## src/rtl/timer_digit_loader.sv

```systemverilog
// Keypad digit entry and parallel-load sequencer for a BCD mm:ss cook timer.
// Digits shift in from the right; start commits them to the counters via load_n.
module timer_digit_loader #(
  parameter int LOAD_CYCLES = 2
) (
  input  logic       clk,
  input  logic       clear,
  input  logic       key_valid,
  input  logic [3:0] key_digit,
  input  logic       start,
  input  logic       cancel,
  input  logic       timer_zero,
  output logic [3:0] min_tens,
  output logic [3:0] min_ones,
  output logic [3:0] sec_tens,
  output logic [3:0] sec_ones,
  output logic       load_n,
  output logic       busy,
  output logic [2:0] digit_count,
  output logic       error
);

  localparam int CW = (LOAD_CYCLES > 1) ? $clog2(LOAD_CYCLES) : 1;

  typedef enum logic [1:0] {
    IDLE  = 2'd0,
    ENTRY = 2'd1,
    LOAD  = 2'd2,
    RUN   = 2'd3
  } state_t;

  state_t          state_r;
  logic [CW-1:0]   load_cnt_r;
  logic            first_run_r;

  logic            key_bad_s;
  logic            can_shift_s;
  logic            start_ok_s;
  logic            last_load_s;

  function automatic logic is_bcd(input logic [3:0] d);
    return (d <= 4'd9);
  endfunction

  assign key_bad_s   = key_valid && !is_bcd(key_digit);
  assign can_shift_s = key_valid && is_bcd(key_digit) && (digit_count < 3'd4);
  // seconds tens above 5 is not a real time, and 00:00 would finish instantly
  assign start_ok_s  = (sec_tens <= 4'd5) &&
                       ({min_tens, min_ones, sec_tens, sec_ones} != 16'd0);
  assign last_load_s = (load_cnt_r == CW'(LOAD_CYCLES - 1));

  // Entry/load/run sequencer with all outputs registered
  always_ff @(posedge clk or posedge clear) begin
    if (clear) begin
      state_r     <= IDLE;
      load_cnt_r  <= '0;
      first_run_r <= 1'b0;
      min_tens    <= 4'd0;
      min_ones    <= 4'd0;
      sec_tens    <= 4'd0;
      sec_ones    <= 4'd0;
      digit_count <= 3'd0;
      load_n      <= 1'b1;
      busy        <= 1'b0;
      error       <= 1'b0;
    end else begin
      error <= 1'b0;
      if (cancel) begin
        state_r     <= IDLE;
        load_cnt_r  <= '0;
        first_run_r <= 1'b0;
        min_tens    <= 4'd0;
        min_ones    <= 4'd0;
        sec_tens    <= 4'd0;
        sec_ones    <= 4'd0;
        digit_count <= 3'd0;
        load_n      <= 1'b1;
        busy        <= 1'b0;
      end else begin
        case (state_r)
          IDLE: begin
            if (can_shift_s) begin
              min_tens    <= min_ones;
              min_ones    <= sec_tens;
              sec_tens    <= sec_ones;
              sec_ones    <= key_digit;
              digit_count <= digit_count + 3'd1;
              state_r     <= ENTRY;
            end else if (key_bad_s) begin
              error <= 1'b1;
            end else begin
              state_r <= IDLE;
            end
          end
          ENTRY: begin
            // start outranks any key in the same cycle, accepted or not
            if (start) begin
              if (start_ok_s) begin
                state_r    <= LOAD;
                load_cnt_r <= '0;
                load_n     <= 1'b0;
                busy       <= 1'b1;
              end else begin
                error <= 1'b1;
              end
            end else if (can_shift_s) begin
              min_tens    <= min_ones;
              min_ones    <= sec_tens;
              sec_tens    <= sec_ones;
              sec_ones    <= key_digit;
              digit_count <= digit_count + 3'd1;
            end else if (key_bad_s) begin
              error <= 1'b1;
            end else begin
              state_r <= ENTRY;
            end
          end
          LOAD: begin
            if (last_load_s) begin
              state_r     <= RUN;
              load_n      <= 1'b1;
              first_run_r <= 1'b1;
            end else begin
              load_cnt_r <= load_cnt_r + CW'(1'b1);
            end
          end
          RUN: begin
            // counters may still show zero in the cycle right after the load
            if (first_run_r) begin
              first_run_r <= 1'b0;
            end else if (timer_zero) begin
              state_r     <= IDLE;
              min_tens    <= 4'd0;
              min_ones    <= 4'd0;
              sec_tens    <= 4'd0;
              sec_ones    <= 4'd0;
              digit_count <= 3'd0;
              busy        <= 1'b0;
            end else begin
              state_r <= RUN;
            end
          end
          default: begin
            state_r <= IDLE;
            load_n  <= 1'b1;
            busy    <= 1'b0;
          end
        endcase
      end
    end
  end

endmodule
```

## config.mk

```make
export PLATFORM = ihp-sg13g2
export DESIGN_NAME = timer_digit_loader
export DESIGN_NICKNAME = d
export VERILOG_FILES = /design/src/rtl/timer_digit_loader.sv
export SDC_FILE = /design/constraint.sdc
export NUM_CORES = 1
export LEC_CHECK = 0
export ABC_AREA = 1
export BUFFER_PORTS_ARGS = -buffer_cell sg13g2_buf_2
export CORE_UTILIZATION = 30
export DETAILED_ROUTE_END_ITERATION = 6
export SYNTH_ARGS = -nofsm -noshare
export SYNTH_HDL_FRONTEND = slang
export SYNTH_SLANG_ARGS = --single-unit
```

## constraint.sdc

```tcl
create_clock -name clk -period 1.12 [get_ports clk]
set_input_delay 0.224 -clock clk [delete_from_list [all_inputs] [get_ports clk]]
set_output_delay 0.224 -clock clk [all_outputs]
set_load 0.05 [all_outputs]
```

## ihp-sg13g2_excerpts/config.mk

```make
# Some lines of ihp-sg13g2/config.mk
# The design's config.mk overrides what is set with ?=.
export DONT_USE_CELLS += \
sg13g2_lgcp_1 \
sg13g2_sighold \
sg13g2_slgcp_1 \
sg13g2_dfrbp_2
export IO_PLACER_V ?= Metal2
export IO_PLACER_H ?= Metal3
export CORE_MARGIN ?= 17.5
export PLACE_DENSITY ?= 0.65
export MIN_ROUTING_LAYER    ?= Metal2
export MAX_ROUTING_LAYER    ?= Metal5
```

## ihp-sg13g2_excerpts/tech.lef

```lef
# Some lines of ihp-sg13g2/lef/sg13g2_tech.lef
LAYER Metal1
  TYPE ROUTING ;
  DIRECTION HORIZONTAL ;
  PITCH 0.42 ;
  WIDTH 0.16 ;
END Metal1
LAYER Metal2
  TYPE ROUTING ;
  DIRECTION VERTICAL ;
  PITCH 0.48 ;
  WIDTH 0.20 ;
END Metal2
LAYER Metal3
  TYPE ROUTING ;
  DIRECTION HORIZONTAL ;
  PITCH 0.42 ;
  WIDTH 0.20 ;
END Metal3
LAYER Metal4
  TYPE ROUTING ;
  DIRECTION VERTICAL ;
  PITCH 0.48 ;
  WIDTH 0.20 ;
END Metal4
LAYER Metal5
  TYPE ROUTING ;
  DIRECTION HORIZONTAL ;
  PITCH 0.42 ;
  WIDTH 0.20 ;
END Metal5
# Some lines of ihp-sg13g2/lef/sg13g2_stdcell.lef
SITE CoreSite
  CLASS CORE ;
  SIZE 0.48 BY 3.78 ;
END CoreSite
```

## ihp-sg13g2_excerpts/setRC.tcl

```tcl
# Some lines of ihp-sg13g2/setRC.tcl
# Resistance in kohm and capacitance in pF, per um of wire. Final timing uses extracted values instead.
set_layer_rc -layer Metal2 -resistance 2.53519E-03 -capacitance 1.69121E-04
set_layer_rc -layer Metal3 -resistance 1.54329E-03 -capacitance 1.82832E-04
set_layer_rc -layer Metal4 -resistance 6.31424E-04 -capacitance 1.66454E-04
set_layer_rc -layer Metal5 -resistance 6.84051E-04 -capacitance 8.57431E-05
set_wire_rc -signal -resistance 2.07259E-03 -capacitance 1.73072E-04
set_wire_rc -clock -resistance 2.48603E-03 -capacitance 1.44812E-04
```

## ihp-sg13g2_excerpts/cells.lib

```liberty
/* An excerpt, not the whole library; the values are those that the flow read. Cells: for some kinds
   of gate, the type with the most instances after synthesis of the first run. Some cells of the
   worst setup path after layout of the first run are included. Some of that path's arcs have their
   delay table, with only the index points near the path's slews and loads. Of an arc's conditions,
   only those that set its delay on the path are kept. Further tables are examples, with their first
   few index points only. Everything else is left out. */
/* ihp-sg13g2/lib/sg13g2_stdcell_typ_1p20V_25C.lib */
library (sg13g2_stdcell_typ_1p20V_25C) {
  delay_model : table_lookup;
  capacitive_load_unit (1,pf);
  leakage_power_unit : "1pW";
  time_unit : "1ns";
  voltage_unit : "1V";
  nom_temperature : 25;
  nom_voltage : 1.2;
  operating_conditions (sg13g2_stdcell_typ_1p20V_25C) {
    process : 1;
    temperature : 25;
    voltage : 1.2;
  }
  lu_table_template (TIMING_DELAY_7x7ds1) {
    variable_1 : input_net_transition;
    variable_2 : total_output_net_capacitance;
  }
  power_lut_template (passive_POWER_7x1ds1) {
    variable_1 : input_transition_time;
  }
  cell (sg13g2_a21oi_2) {
    area : 14.5152;
    pin (Y) {
      direction : "output";
      function : "!((A1*A2)+B1)";
      timing () {
        related_pin : "B1";
        timing_sense : negative_unate;
        timing_type : combinational;
        when : "(A1 * !A2)";
        cell_rise (TIMING_DELAY_7x7ds1) {
          index_1 ("0.0186, 0.0966, 0.174");
          index_2 ("0.001, 0.0468");
          values ( \
            "0.0401992, 0.177198", \
            "0.0660543, 0.212434", \
            "0.0811689, 0.246335" \
          );
        }
      }
    }
    pin (A1) {
      direction : "input";
      capacitance : 0.00581304;
      rise_capacitance : 0.00575811;
      fall_capacitance : 0.00586796;
    }
    pin (A2) {
      direction : "input";
      capacitance : 0.00608028;
      rise_capacitance : 0.00617136;
      fall_capacitance : 0.0059892;
    }
    pin (B1) {
      direction : "input";
      capacitance : 0.00564011;
      rise_capacitance : 0.00578165;
      fall_capacitance : 0.00549856;
    }
  }
  cell (sg13g2_dfrbpq_1) {
    area : 48.9888;
    cell_leakage_power : 510.516;
    pin (Q) {
      direction : "output";
      function : "IQ";
    }
    pin (CLK) {
      direction : "input";
      capacitance : 0.00276968;
      rise_capacitance : 0.00296935;
      fall_capacitance : 0.00253673;
      internal_power () {
        rise_power (passive_POWER_7x1ds1) {
          index_1 ("0.0186, 0.0966, 0.174");
          values ( \
            "0.0110468, 0.0106605, 0.0106869" \
          );
        }
      }
    }
    pin (D) {
      direction : "input";
      capacitance : 0.00141962;
      rise_capacitance : 0.00140953;
      fall_capacitance : 0.00142972;
    }
    pin (RESET_B) {
      direction : "input";
      capacitance : 0.00508666;
      rise_capacitance : 0.00509659;
      fall_capacitance : 0.00507838;
    }
    ff (IQ,IQN) {
      clear : "RESET_B'";
      clocked_on : "CLK";
      next_state : "D";
    }
  }
  cell (sg13g2_inv_1) {
    area : 5.4432;
    cell_leakage_power : 63.0032;
    pin (Y) {
      direction : "output";
      function : "!(A)";
      timing () {
        related_pin : "A";
        timing_sense : negative_unate;
        timing_type : combinational;
        cell_rise (TIMING_DELAY_7x7ds1) {
          index_1 ("0.0186, 0.0966");
          index_2 ("0.001, 0.0234, 0.039");
          values ( \
            "0.0205647, 0.0848969, 0.128137", \
            "0.0398334, 0.127379, 0.172342" \
          );
        }
      }
    }
    pin (A) {
      direction : "input";
      capacitance : 0.00286745;
      rise_capacitance : 0.0029192;
      fall_capacitance : 0.00281571;
    }
  }
  cell (sg13g2_nand2_1) {
    area : 7.2576;
    cell_leakage_power : 81.2456;
    pin (Y) {
      direction : "output";
      function : "!(A*B)";
      timing () {
        related_pin : "A";
        timing_sense : negative_unate;
        timing_type : combinational;
        cell_fall (TIMING_DELAY_7x7ds1) {
          index_1 ("0.0186, 0.0966");
          index_2 ("0.001, 0.0234");
          values ( \
            "0.0301493, 0.124142", \
            "0.0529312, 0.165599" \
          );
        }
      }
    }
    pin (A) {
      direction : "input";
      capacitance : 0.00288593;
      rise_capacitance : 0.00292764;
      fall_capacitance : 0.00284422;
    }
    pin (B) {
      direction : "input";
      capacitance : 0.00297812;
      rise_capacitance : 0.00309603;
      fall_capacitance : 0.0028602;
    }
  }
  cell (sg13g2_nor2_1) {
    area : 7.2576;
    cell_leakage_power : 82.9235;
    pin (Y) {
      direction : "output";
      function : "!(A+B)";
    }
    pin (A) {
      direction : "input";
      capacitance : 0.00304068;
      rise_capacitance : 0.00301218;
      fall_capacitance : 0.00306918;
    }
    pin (B) {
      direction : "input";
      capacitance : 0.00291906;
      rise_capacitance : 0.00299277;
      fall_capacitance : 0.00284534;
    }
  }
  cell (sg13g2_o21ai_1) {
    area : 9.072;
    cell_leakage_power : 126.64;
    pin (Y) {
      direction : "output";
      function : "!((A1+A2)*B1)";
      timing () {
        related_pin : "A2";
        timing_sense : negative_unate;
        timing_type : combinational;
        cell_rise (TIMING_DELAY_7x7ds1) {
          index_1 ("0.0186, 0.0966");
          index_2 ("0.001, 0.0234, 0.039");
          values ( \
            "0.0584838, 0.216364, 0.323736", \
            "0.0878974, 0.251992, 0.359716" \
          );
        }
      }
    }
    pin (A1) {
      direction : "input";
      capacitance : 0.00337155;
      rise_capacitance : 0.00346418;
      fall_capacitance : 0.00327892;
    }
    pin (A2) {
      direction : "input";
      capacitance : 0.0033406;
      rise_capacitance : 0.00352754;
      fall_capacitance : 0.00315366;
    }
    pin (B1) {
      direction : "input";
      capacitance : 0.00320963;
      rise_capacitance : 0.00329962;
      fall_capacitance : 0.00311964;
    }
  }
}
```

; After elaboration in Yosys (flattened, before gate mapping)
; Cells that the tools add are included.
[word_totals]
reg_bits = 26
latch_bits = 0
ramBits = 0
mem_bits_ro = 0
inputBits = 10
n_memories = 0
[op_classes]
add_sub_neg = 2
multipliers = 0
div_mod_pow = 0
order_cmp = 3
n_eq_ne = 13
shifts = 0
mux = 57
bitwise_logic = 0
reduce_logical = 17
[ops]
columns = cell, count
row1 = $mux W4, 14
row2 = $pmux W4 S3, 4
row3 = $mux W2, 10
row4 = $ne A3 B3 Y1 const B, 6
row5 = $mux W1, 17
row6 = $ne A4 B4 Y1 const B, 4
row7 = $reduce_bool A16 Y1, 1
row8 = $mux W3, 5
row9 = $pmux W1 S2, 5
row10 = $pmux W3 S3, 1
row11 = $reduce_bool A3 Y1, 3
row12 = $pmux W2 S4, 1
row13 = $reduce_and A4 Y1, 2
row14 = $reduce_and A6 Y1, 1
row15 = $reduce_and A5 Y1, 1
row16 = $eq A2 B2 Y1 const B, 2
row17 = $le A4 B3 Y1 const B, 1
row18 = $le A4 B4 Y1 const B, 1
row19 = $logic_and A1 B1 Y1, 4
row20 = $reduce_bool A4 Y1, 1
row21 = $add A3 B1 Y3 const B, 1
row22 = $lt A3 B3 Y1 const B, 1
row23 = $reduce_and A3 Y1, 1
row24 = $eq A2 B1 Y1 const B, 1
row25 = 4 further kinds, 4

; Longest topological paths before layout
; Gate-level depths: netlist of the first run.
[depth]
word_depth = 8
mapped_depth = 10

; Worst setup path after synthesis of the first run
; No wires, ideal clock.
[synth_timing]
kind = register to register
from = reg digit_count[2]
to = reg min_ones[2]
setup_time_ns = 0.127
arrival_time_ns = 0.967
required_time_ns = 0.993
setup_slack_ns = 0.026
path_stages_with_launch = 9
synth_period_minus_slack_ns = 1.094
cell_sequence = dfrbpq_1 nor2_1 o21ai_1 nand2_1 nand2_2 nor2_2 buf_8 nand2_1 o21ai_1
[synth_between]
elab_chain_len = 6
[synth_lines]
columns = item, line_no
row1 = from (decl), 19  ; output logic [2:0] digit_count,
row2 = from (signal assigned), 87  ; digit_count <= digit_count + 3'd1;
row3 = from (signal assigned), 111  ; digit_count <= digit_count + 3'd1;
row4 = $lt A3 B3 Y1 (*), 46  ; assign can_shift_s = key_valid && is_bcd(key_digit) && (digit_count < 3'd4);
row5 = $logic_and A1 B1 Y1 (*), 46
row6 = $mux W4 (*), n/a
row7 = $mux W4, n/a
row8 = $pmux W4 S3 (*), n/a
row9 = $mux W4 (*), n/a
row10 = to (signal assigned), 84  ; min_ones <= sec_tens;
row11 = to (signal assigned), 108  ; min_ones <= sec_tens;
row12 = to (decl), 14  ; output logic [3:0] min_ones,
; Every way passes the cells marked *; elsewhere a longest branch is shown, timed or not. The select of a mux whose other input is x is not followed.
; A chain may end at the register's enable or synchronous reset.

; Worst setup path in the final report of the first run
[layout_timing]
from = reg state_r[1]
to = reg min_ones[3]
[layout_between]
elab_chain_len = 3
elab_cells_between_ends = 10
classes_between = eq/ne: 5 / mux: 2 / reduce/logical: 3
[layout_lines]
columns = item, line_no
row1 = from (decl), 32  ; state_t state_r;
row2 = from (signal assigned), 55  ; state_r <= IDLE;
row3 = from (signal assigned), 69  ; state_r <= IDLE;
row4 = from (signal assigned), 88  ; state_r <= ENTRY;
row5 = "$eq A2 B2 Y1, or another cell as far along", 80  ; case (state_r)
row6 = "$ne A3 B3 Y1 (no source line), or another cell as far along", n/a
row7 = $reduce_and A4 Y1 (no source line) or $mux W4 (tied branches), n/a
; Parallel ways exist; a longest one is shown, timed or not.

; Cells and area after synthesis of the first run, for the excerpt's cell types
[synth_cell_usage]
columns = cell, count, total_area_um2
row1 = nand2_1, 49, 355.6
row2 = inv_1, 30, 163.3
row3 = dfrbpq_1, 26, 1273.7
row4 = nor2_1, 25, 181.4
row5 = o21ai_1, 22, 199.6
row6 = types not in the excerpt (12), 25, 263.1
row7 = total, 177, 2436.7

; Slew, load and delay along the final worst setup path of the first run
; Extracted parasitics: loads include the wires, and delays are computed at the effective capacitance, not at the whole load.
[layout_path_start]
kind = register to register
launch_clk_at_ns = 0.1959
[layout_path_arcs]
columns = cell, arc, edge_in_out, wire_delay_in_ns, input_transition_ns, load_pF, cell_delay_ns
row1 = dfrbpq_2, CLK->Q, rise->rise, 0.0000, 0.0480, 0.0184, 0.2087
row2 = nand2_1, B->Y, rise->fall, 0.0003, 0.0498, 0.0065, 0.0690
row3 = inv_1, A->Y, fall->rise, 0.0000, 0.0514, 0.0099, 0.0582
row4 = nand2_1, A->Y, rise->fall, 0.0000, 0.0523, 0.0114, 0.0874
row5 = a21oi_2, B1->Y, fall->rise, 0.0001, 0.0788, 0.0111, 0.0918
row6 = nor2_2, A->Y, rise->fall, 0.0001, 0.0775, 0.0073, 0.0537
row7 = nand2_2, A->Y, fall->rise, 0.0001, 0.0384, 0.0202, 0.0553
row8 = inv_2, A->Y, rise->fall, 0.0003, 0.0588, 0.0215, 0.0569
row9 = buf_2, A->X, fall->fall, 0.0002, 0.0452, 0.0274, 0.1090
row10 = o21ai_1, A2->Y, fall->rise, 0.0001, 0.0541, 0.0045, 0.0970
[layout_capture]
arrival_time_ns = 1.0842
required_time_ns = 1.1870
setup_slack_ns = 0.1027

==> flow_metrics.env, run 1 <==
export IMPL_min_delay_path_depth=3
export IMPL_final_cells=229
export IMPL_powerDensity_nw_per_um2=1090
export IMPL_synth_distinct_cells=17
export IMPL_drv_slew=0
export IMPL_slew_headroom_pct=91.2
export IMPL_ir_worst_vdd_mv=24.9
export IMPL_nFillCells=522
export IMPL_whs_ps=193
export IMPL_routedWlPerCell_microns=20.3
export IMPL_vias=1194
export IMPL_dieArea_sq_um=15700
export IMPL_maxCapViolCount=0
export IMPL_crit_type="flip-flop to flip-flop"
export IMPL_outcome="finished, final reports clean"
export IMPL_root_buffer="buf_4"
export IMPL_ys_top_cells_by_area="dfrbpq_1 52%, nand2_1 15%, o21ai_1 8.2%"
export IMPL_path_clk_slew_ps=50
export IMPL_cts_max_level=2
export IMPL_rsz0062_at_grt="false"
export IMPL_clockBufferDepth=2
export IMPL_fin_crit_sh_pct=90.8
export IMPL_dieHeight_microns=125
export IMPL_viasPerCell=5.21
export IMPL_drive_above_1_share_pct=23.1
export IMPL_worstSetupStartpointType="flip-flop"
export IMPL_start_util_pct=31.2
export IMPL_syn_to_final_growth_pct=19.8
export IMPL_grt_pass1_wl_mm=7.46
export IMPL_hold_viol_final=0
export IMPL_reg2reg_from="state_r[1]"
export IMPL_drv_fanout=0
export IMPL_dp_cells=222
export IMPL_crit_buf_inv=3
export IMPL_end_kind="flip-flop"
export IMPL_drc_errors=0
export IMPL_gr_total_overflow=0
export IMPL_crit_fanout=6
export IMPL_drtIter0Drc=65
export IMPL_cp_slowest_cell="dfrbpq_2"
export IMPL_worstHoldStart="key_digit[0]"
export IMPL_synth_top_area_share_pct=52.3
export IMPL_ys_seq_elements=26
export IMPL_rows=23
export IMPL_drt_pre_antenna_iters=4
export IMPL_cts_tree="built"
export IMPL_synth_largest_area_cell="dfrbpq_1"
export IMPL_clock_skew_ps=3.25
export IMPL_antenna_cells=0
export IMPL_cts_num_sinks=26
export IMPL_crit_family="simple AND/OR/NAND/NOR gates"
export IMPL_ctsResizeCount=0
export IMPL_antenna_found_initial=0
export IMPL_synth_avg_cell_area_sq_um=13.8
export IMPL_cpPeakStageDelay_ps=210
export IMPL_dr_wl_metal4_microns=99
export IMPL_final_cell_mix="49 x nand2_1, 36 x buf_2, 32 x inv_1"
export IMPL_cp_cell_sequence="nand2_1, inv_1, nand2_1, a21oi_2, nor2_2, nand2_2, inv_2, buf_2, o21ai_1"
export IMPL_antenna_left=0
export IMPL_report_power_total_mw=3.18
export IMPL_design_core_area_sq_um=7800
export IMPL_setup_viol=0
export IMPL_final_common_cell="nand2_1"
export IMPL_fp_dieW_microns=125
export IMPL_nets=239
export IMPL_period_needed_ps=1020
export IMPL_synth_cell_area_sq_um=2440
export IMPL_gp_congestion=0.490
export IMPL_dpl_hpwl_mm=3.66
export IMPL_tap_cells=0
export IMPL_insertion_delay_ps=200
export IMPL_ys_seq_area_share_pct=52.3
export IMPL_worst_path_most_repeated_cell="nand2_1"
export IMPL_synthCells=177
export IMPL_critPathArrivalTime_ps=1080
export IMPL_ys_warn_count=1
export IMPL_hp_class="primary input to flip-flop"
export IMPL_cellLeakagePower_nw=315
export IMPL_reg2reg_slack_ps=100
export IMPL_cts_setup_buffers=0
export IMPL_numCtsBuffers=5
export IMPL_synth_nets=187
export IMPL_gr_usage_all_layers_pct=4.35
export IMPL_fin_tns_setup_ps=0
export IMPL_grt_max_degree=9
export IMPL_final_core_util_pct=37.4
export IMPL_dr_wl_metal3_mm=2.11
export IMPL_required_ps=1190
export IMPL_wl_mm=4.64
export IMPL_grt_pass1_vias=1222
export IMPL_ios=32
export IMPL_holdBufCountCts=0
export IMPL_io_buffer_count=31
export IMPL_clock_fmax_mhz=983
export IMPL_rr_worst_depth=9
export IMPL_worst_slew_pin_slew_ps=220
export IMPL_wl_metal2_mm=2.44
export IMPL_r2r_end="min_ones[3]"
export IMPL_min_to="sec_ones[0]"
==> worst register-to-register path, delay by kind of cell (launching register included) <==
family,cells,stage delay (ps)
buffers and inverters,3,230
flip-flops,1,210
AO/OA/AOI/OAI,2,190
AND/OR/NAND/NOR,4,270
==> kinds of logic (layout without fill, tap and decap cells) <==
family	count (synthesis)	after routing	synth area share [%]
xor gates and xnor gates	2	2	1.19
and+or+nand+nor	91	91	28.7
buffers and inverters	33	85	8.56
DFF	26	26	52.3
AOI/OAI and AO/OA	25	25	9.31
==> worst max path at each step <==
| stage | depth (start not counted) | startpoint | to | slack (ps) |
|---|---|---|---|---|
| 2_1_floorplan | 8 | digit_count[2] | min_ones[2] | 30 |
| 3_3_place_gp | 11 | cancel | state_r[0] | 30 |
| 3_5_place_dp | 11 | cancel | state_r[0] | -5 |
| 4_1_cts | 8 | state_r[1] | min_ones[3] | 40 |
| 5_1_grt | 9 | state_r[1] | min_ones[3] | 1 |
| 6_report | 9 | state_r[1] | min_ones[3] | 100 |
==> sequential cells by signal, summed over array words and instances (netlist names) <==
register / count
digit_count: 3
min_tens: 4
sec_tens: 4
min_ones: 4
load_n: 1
busy: 1
last_load_s: 1
error: 1
state_r: 2
first_run_r: 1
sec_ones: 4
==> cell usage after synthesis <==
master and n:
a21oi_1 3, buf_4 1, buf_8 1, dfrbpq_1 26, inv_1 30, inv_2 1, nand2_1 49, nand2_2 2
nand2b_1 1, nand3_1 7, nor2_1 25, nor2_2 2, nor2b_1 2, nor3_1 3, o21ai_1 22, xnor2_1 1
xor2_1 1
==> metrics by stage <==
step / worst slack (ps) / cell area, sq um
6_report: 103 / 2920
5_1_grt: 1.27 / 2920
4_1_cts: 40.4 / 2890
3_5_place_dp: -5.00 / 2810
3_3_place_gp: 25.3 / 2810
2_1_floorplan: 25.8 / 2440
==> where the power goes <==
group / switching, mW / total (mW) / internal, mW
sequential: 0.144 / 1.75 / 1.60
combinational: 0.718 / 1.06 / 0.341
clock: 0.203 / 0.374 / 0.171
total: 1.07 / 3.18 / 2.11
==> cell type report <==
class	count	area (sq um)	area share [%]
clock buffers	5	72.6	2.49
clock inverters	2	10.9	0.373
inverters	31	171	5.84
multi-input cells	118	967	33.1
flip-flops and latches	26	1280	43.8
repair buffers	47	421	14.4
==> per-layer routing <==
| layer | vias up | global-route usage [%] | part of all wire [%] |
|---|---|---|---|
| Metal2 | 507 | 10.9 | 53 |
| Metal5 | - | 0 | 0 |
| Metal4 | 0 | 0 | 2.1 |
| Metal1 | 666 | - | - |
| Metal3 | 21 | 6.99 | 45 |
(Power assumes the default switching activity.)
==> inputs of run 2 (changes only) <==
Settings changed: PLACE_DENSITY_LB_ADDON set to 0.15, SKIP_CTS_REPAIR_TIMING set to 1.
==> run 2 against run 1 <==
Die area stayed put. Setup slack better by 16 ps. Fmax is 1.6% higher. Hold slack worse by 4.8 ps. Clock skew is 3.4 ps higher. Via count is 1.0% lower. Cell count is 0.44% higher. Clock power hardly changed. Sequential share of layout area is 0.19 points lower. Non-clock buffer count is 1 higher.
==> flow_metrics.env, run 2 (synthesis results as in run 1) <==
export IMPL_final_common_cell="nand2_1"
export IMPL_wl_mm=4.67
export IMPL_gr_usage_all_layers_pct=4.40
export IMPL_reg2reg_from="state_r[0]"
export IMPL_dieArea_sq_um=15700
export IMPL_io_buffer_count=31
export IMPL_clock_skew_ps=6.60
export IMPL_crit_type="flip-flop to flip-flop"
export IMPL_clock_fmax_mhz=999
export IMPL_insertion_delay_ps=200
export IMPL_critPathArrivalTime_ps=1070
export IMPL_min_delay_path_depth=3
export IMPL_root_buffer="buf_4"
export IMPL_syn_to_final_growth_pct=20.3
export IMPL_min_to="sec_ones[0]"
export IMPL_nets=240
export IMPL_drv_fanout=0
export IMPL_worstSetupStartpointType="flip-flop"
export IMPL_gr_total_overflow=0
export IMPL_final_core_util_pct=37.6
export IMPL_required_ps=1190
export IMPL_cts_num_sinks=26
export IMPL_setup_slack_ps=119
export IMPL_reg2reg_slack_ps=120
export IMPL_final_cell_mix="49 x nand2_1, 35 x buf_2, 32 x inv_1"
export IMPL_grt_max_degree=9
export IMPL_setup_viol=0
export IMPL_antenna_left=0
export IMPL_gp_congestion=0.486
export IMPL_wl_metal2_mm=2.34
export IMPL_period_needed_ps=1000
export IMPL_cellLeakagePower_nw=314
export IMPL_pre_cts_ws_ps=-8.57
export IMPL_dr_wl_metal4_microns=28
export IMPL_r2r_end="min_ones[2]"
export IMPL_worst_slew_pin_slew_ps=238
export IMPL_cts_tree="built"
export IMPL_drt_pre_antenna_iters=4
export IMPL_vias=1182
export IMPL_grt_pass1_vias=1301
export IMPL_numCtsBuffers=5
export IMPL_antenna_cells=0
export IMPL_powerDensity_nw_per_um2=1090
export IMPL_cp_slowest_cell="dfrbpq_2"
export IMPL_grt_pass1_wl_mm=7.57
export IMPL_fin_crit_sh_pct=89.4
export IMPL_crit_fanout=8
export IMPL_cp_cell_sequence="nand2_1, inv_1, nand2_1, a21oi_2, nor2_2, nand2_2, inv_2, buf_4, o21ai_1"
export IMPL_worst_path_most_repeated_cell="nand2_1"
export IMPL_rows=23
export IMPL_drc_errors=0
export IMPL_cts_max_level=2
export IMPL_fp_dieW_microns=125
export IMPL_hp_class="primary input to flip-flop"
export IMPL_maxCapViolCount=0
export IMPL_hold_viol_final=0
export IMPL_drtIter0Drc=68
export IMPL_dr_wl_metal3_mm=2.30
export IMPL_path_clk_slew_ps=50
export IMPL_whs_ps=188
export IMPL_slew_headroom_pct=90.5
export IMPL_nFillCells=522
export IMPL_dieHeight_microns=125
export IMPL_rr_worst_depth=9
export IMPL_worstHoldStart="key_digit[0]"
export IMPL_drive_above_1_share_pct=23.0
export IMPL_drv_slew=0
export IMPL_ir_worst_vdd_mv=14.2
export IMPL_fin_tns_setup_ps=0
export IMPL_tap_cells=0
export IMPL_cpPeakStageDelay_ps=210
export IMPL_start_util_pct=31.2
export IMPL_report_power_total_mw=3.19
export IMPL_routedWlPerCell_microns=20.3
export IMPL_dpl_hpwl_mm=3.71
export IMPL_rsz0062_at_grt="true"
export IMPL_ios=32
export IMPL_clockBufferDepth=2
export IMPL_design_core_area_sq_um=7800
export IMPL_antenna_found_initial=0
export IMPL_end_kind="flip-flop"
export IMPL_outcome="finished, final reports clean"
export IMPL_viasPerCell=5.14
[run 2: cell count changes in the layout (fill, tap and decap cells not counted), sizes merged]
cell,before,now
buf,52,53
[run 2: power breakdown]
group | internal (mW) | switching [mW] | total, mW
Sequential | 1.60 | 0.144 | 1.75
Clock | 0.171 | 0.204 | 0.375
Combinational | 0.345 | 0.721 | 1.07
[run 2: worst max path at each step]
stage,from,to,slack [ps],cells after the start
after global routing,state_r[0],min_ones[1],-20,9
after CTS,state_r[0],min_ones[2],40,9
after detailed placement,cancel,state_r[0],-9,11
after global placement,cancel,state_r[0],10,11
after floorplan,digit_count[2],min_ones[2],30,8
final,state_r[0],min_ones[2],120,9
[run 2: metal layers]
| metal | global-route usage [%] | share of wire [%] |
|---|---|---|
| Metal2 | 9.98 | 50 |
| Metal4 | 0 | 0.60 |
| Metal5 | 0 | 0 |
| Metal3 | 7.83 | 49 |
[run 2: metrics by stage]
step                instances  area (sq um)
global placement          223          2830
finish                    230          2930
global route              230          2930
floorplan                 177          2440
CTS                       230          2910
detailed placement        223          2830
[run 2: worst max-delay path, delay by kind of cell (launching register included)]
kind	cells	cell delay (ps)
and+or+nand+nor	4	250
buffers and inverters	3	230
DFF	1	210
AOI/OAI and AO/OA	2	180
[run 2: layout make-up]
class | count | area (sq um) | area share, %
flip-flops and latches | 26 | 1280 | 43.6
multi-input cells | 118 | 967 | 33.0
repair buffers | 48 | 434 | 14.8
inverters | 31 | 171 | 5.82
clock buffers | 5 | 72.6 | 2.48
clock inverters | 2 | 10.9 | 0.371
==> inputs of run 3 (changes only) <==
Settings changed: BUFFER_PORTS_ARGS -buffer_cell sg13g2_buf_2 to not set, DONT_BUFFER_PORTS set to 1, HOLD_SLACK_MARGIN set to 0.08.
==> run 3 against run 2 <==
Core utilization shrank 2.2 points. Sequential power is essentially flat. Combinational power shrank 8%. Cell area shrank 5.9%. Total power shrank 2.7%. Non-clock buffer count shrank 15. Sequential cell count is the same. First-iteration DRC count shrank 29%. Fmax shrank 4.4%. Register-to-register slack lost 50 ps. Hold slack lost 63 ps. Largest cell class unchanged.
==> flow_metrics.env, run 3 (synthesis results as in run 1) <==
export IMPL_outcome="finished, final reports clean"
export IMPL_nets=225
export IMPL_drtIter0Drc=48
export IMPL_antenna_left=0
export IMPL_syn_to_final_growth_pct=13.3
export IMPL_dieArea_sq_um=15700
export IMPL_grt_pass1_vias=1238
export IMPL_drive_above_1_share_pct=8.84
export IMPL_crit_fanout=6
export IMPL_routedWlPerCell_microns=22.2
export IMPL_drv_fanout=0
export IMPL_ios=32
export IMPL_seqCellArea_sq_um=1280
export IMPL_rows=23
export IMPL_crit_type="flip-flop to flip-flop"
export IMPL_required_ps=1190
export IMPL_gr_usage_all_layers_pct=4.41
export IMPL_numCtsBuffers=5
export IMPL_ir_worst_vdd_mv=19.8
export IMPL_fp_dieW_microns=125
export IMPL_period_needed_ps=1050
export IMPL_antenna_found_initial=0
export IMPL_end_kind="flip-flop"
export IMPL_wl_mm=4.77
export IMPL_antenna_cells=0
export IMPL_final_cells=215
export IMPL_worst_slew_pin_slew_ps=278
export IMPL_drt_pre_antenna_iters=4
export IMPL_dpl_hpwl_mm=3.85
export IMPL_finish_instance_area_sq_um=2760
export IMPL_cellLeakagePower_nw=321
export IMPL_multi_input_area_sq_um=967
export IMPL_insertion_delay_ps=200
export IMPL_powerDensity_nw_per_um2=1120
export IMPL_fin_tns_setup_ps=0
export IMPL_root_buffer="buf_4"
export IMPL_dpl_cell_area_sq_um=2650
export IMPL_final_common_cell="nand2_1"
export IMPL_tap_cells=0
export IMPL_pre_cts_ws_ps=43.2
export IMPL_drc_errors=0
export IMPL_final_cell_mix="49 x nand2_1, 32 x inv_1, 29 x buf_1"
export IMPL_report_power_total_mw=3.10
export IMPL_fin_crit_sh_pct=93.5
export IMPL_design_core_area_sq_um=7800
export IMPL_io_buffer_count=0
export IMPL_nFillCells=533
export IMPL_maxCapViolCount=0
export IMPL_cts_max_level=2
export IMPL_rsz0062_at_grt="true"
export IMPL_grt_max_degree=9
export IMPL_cts_tree="built"
export IMPL_clock_skew_ps=3.63
export IMPL_slew_headroom_pct=88.9
export IMPL_viasPerCell=5.51
export IMPL_start_util_pct=31.2
export IMPL_setup_slack_ps=72.4
export IMPL_dp_cells=208
export IMPL_gr_total_overflow=0
export IMPL_grt_pass1_wl_mm=7.51
export IMPL_setup_viol=0
export IMPL_gp_congestion=0.491
export IMPL_cts_num_sinks=26
export IMPL_path_clk_slew_ps=50
export IMPL_hold_viol_final=0
export IMPL_drv_slew=0
export IMPL_clock_fmax_mhz=955
export IMPL_dieHeight_microns=125
export IMPL_vias=1184
export IMPL_hp_class="primary input to flip-flop"
export IMPL_clockBufferDepth=2
export IMPL_worstSetupStartpointType="flip-flop"
export IMPL_critPathArrivalTime_ps=1110
==> run 3: changes by cell type in the layout (fill, tap and decap cells not counted), sizes merged <==
cell  delta
buf     -15
==> run 3: worst max-delay path, stage by stage (launching register included) <==
cell,delay [ps]
dfrbpq_2,210
nand2_1,60
inv_1,50
nand2_1,60
a21oi_2,40
nor2_2,70
nand2_2,90
nor2_2,90
buf_2,120
nand2_1,60
o21ai_1,50
==> run 3: final timing paths <==
path	startpoint	depth (start not counted)	slack (ps)	to
setup / recovery	state_r[1]	10	70	min_tens[3]
max in group asynchronous	clear	2	570	min_tens[1]
hold / removal	key_digit[2]	2	130	sec_ones[2]
setup reg to reg	state_r[1]	10	70	min_tens[3]
hold reg to reg	load_n	2	290	load_n
min in group asynchronous	clear	1	250	min_tens[3]
==> run 3: cell type report <==
type	count	area share [%]
sequential	26	46.3
multi-input combinational	118	35.0
timing repair buffer	33	9.34
inverter	31	6.31
clock buffer	5	2.63
clock inverter	2	0.394
==> run 3: power by group <==
group | total, mW | internal (mW) | switching, mW
Clock | 0.371 | 0.171 | 0.200
Combinational | 0.983 | 0.269 | 0.715
Sequential | 1.75 | 1.60 | 0.146
Total | 3.10 | 2.04 | 1.06
==> run 3: routing by layer <==
metal   global-route usage (%)  wire length, microns
Metal2                    10.9                  2460
Metal4                       0                    31
Metal3                    7.19                  2270
Metal5                       0                     0
==> run 3: per-stage QoR <==
stage          util (%)  hold slack, ps
2_1_floorplan         -             266
4_1_cts            35.0             116
6_report           35.4             125
5_1_grt            35.4             108
3_3_place_gp       33.9             280
3_5_place_dp       33.9             279
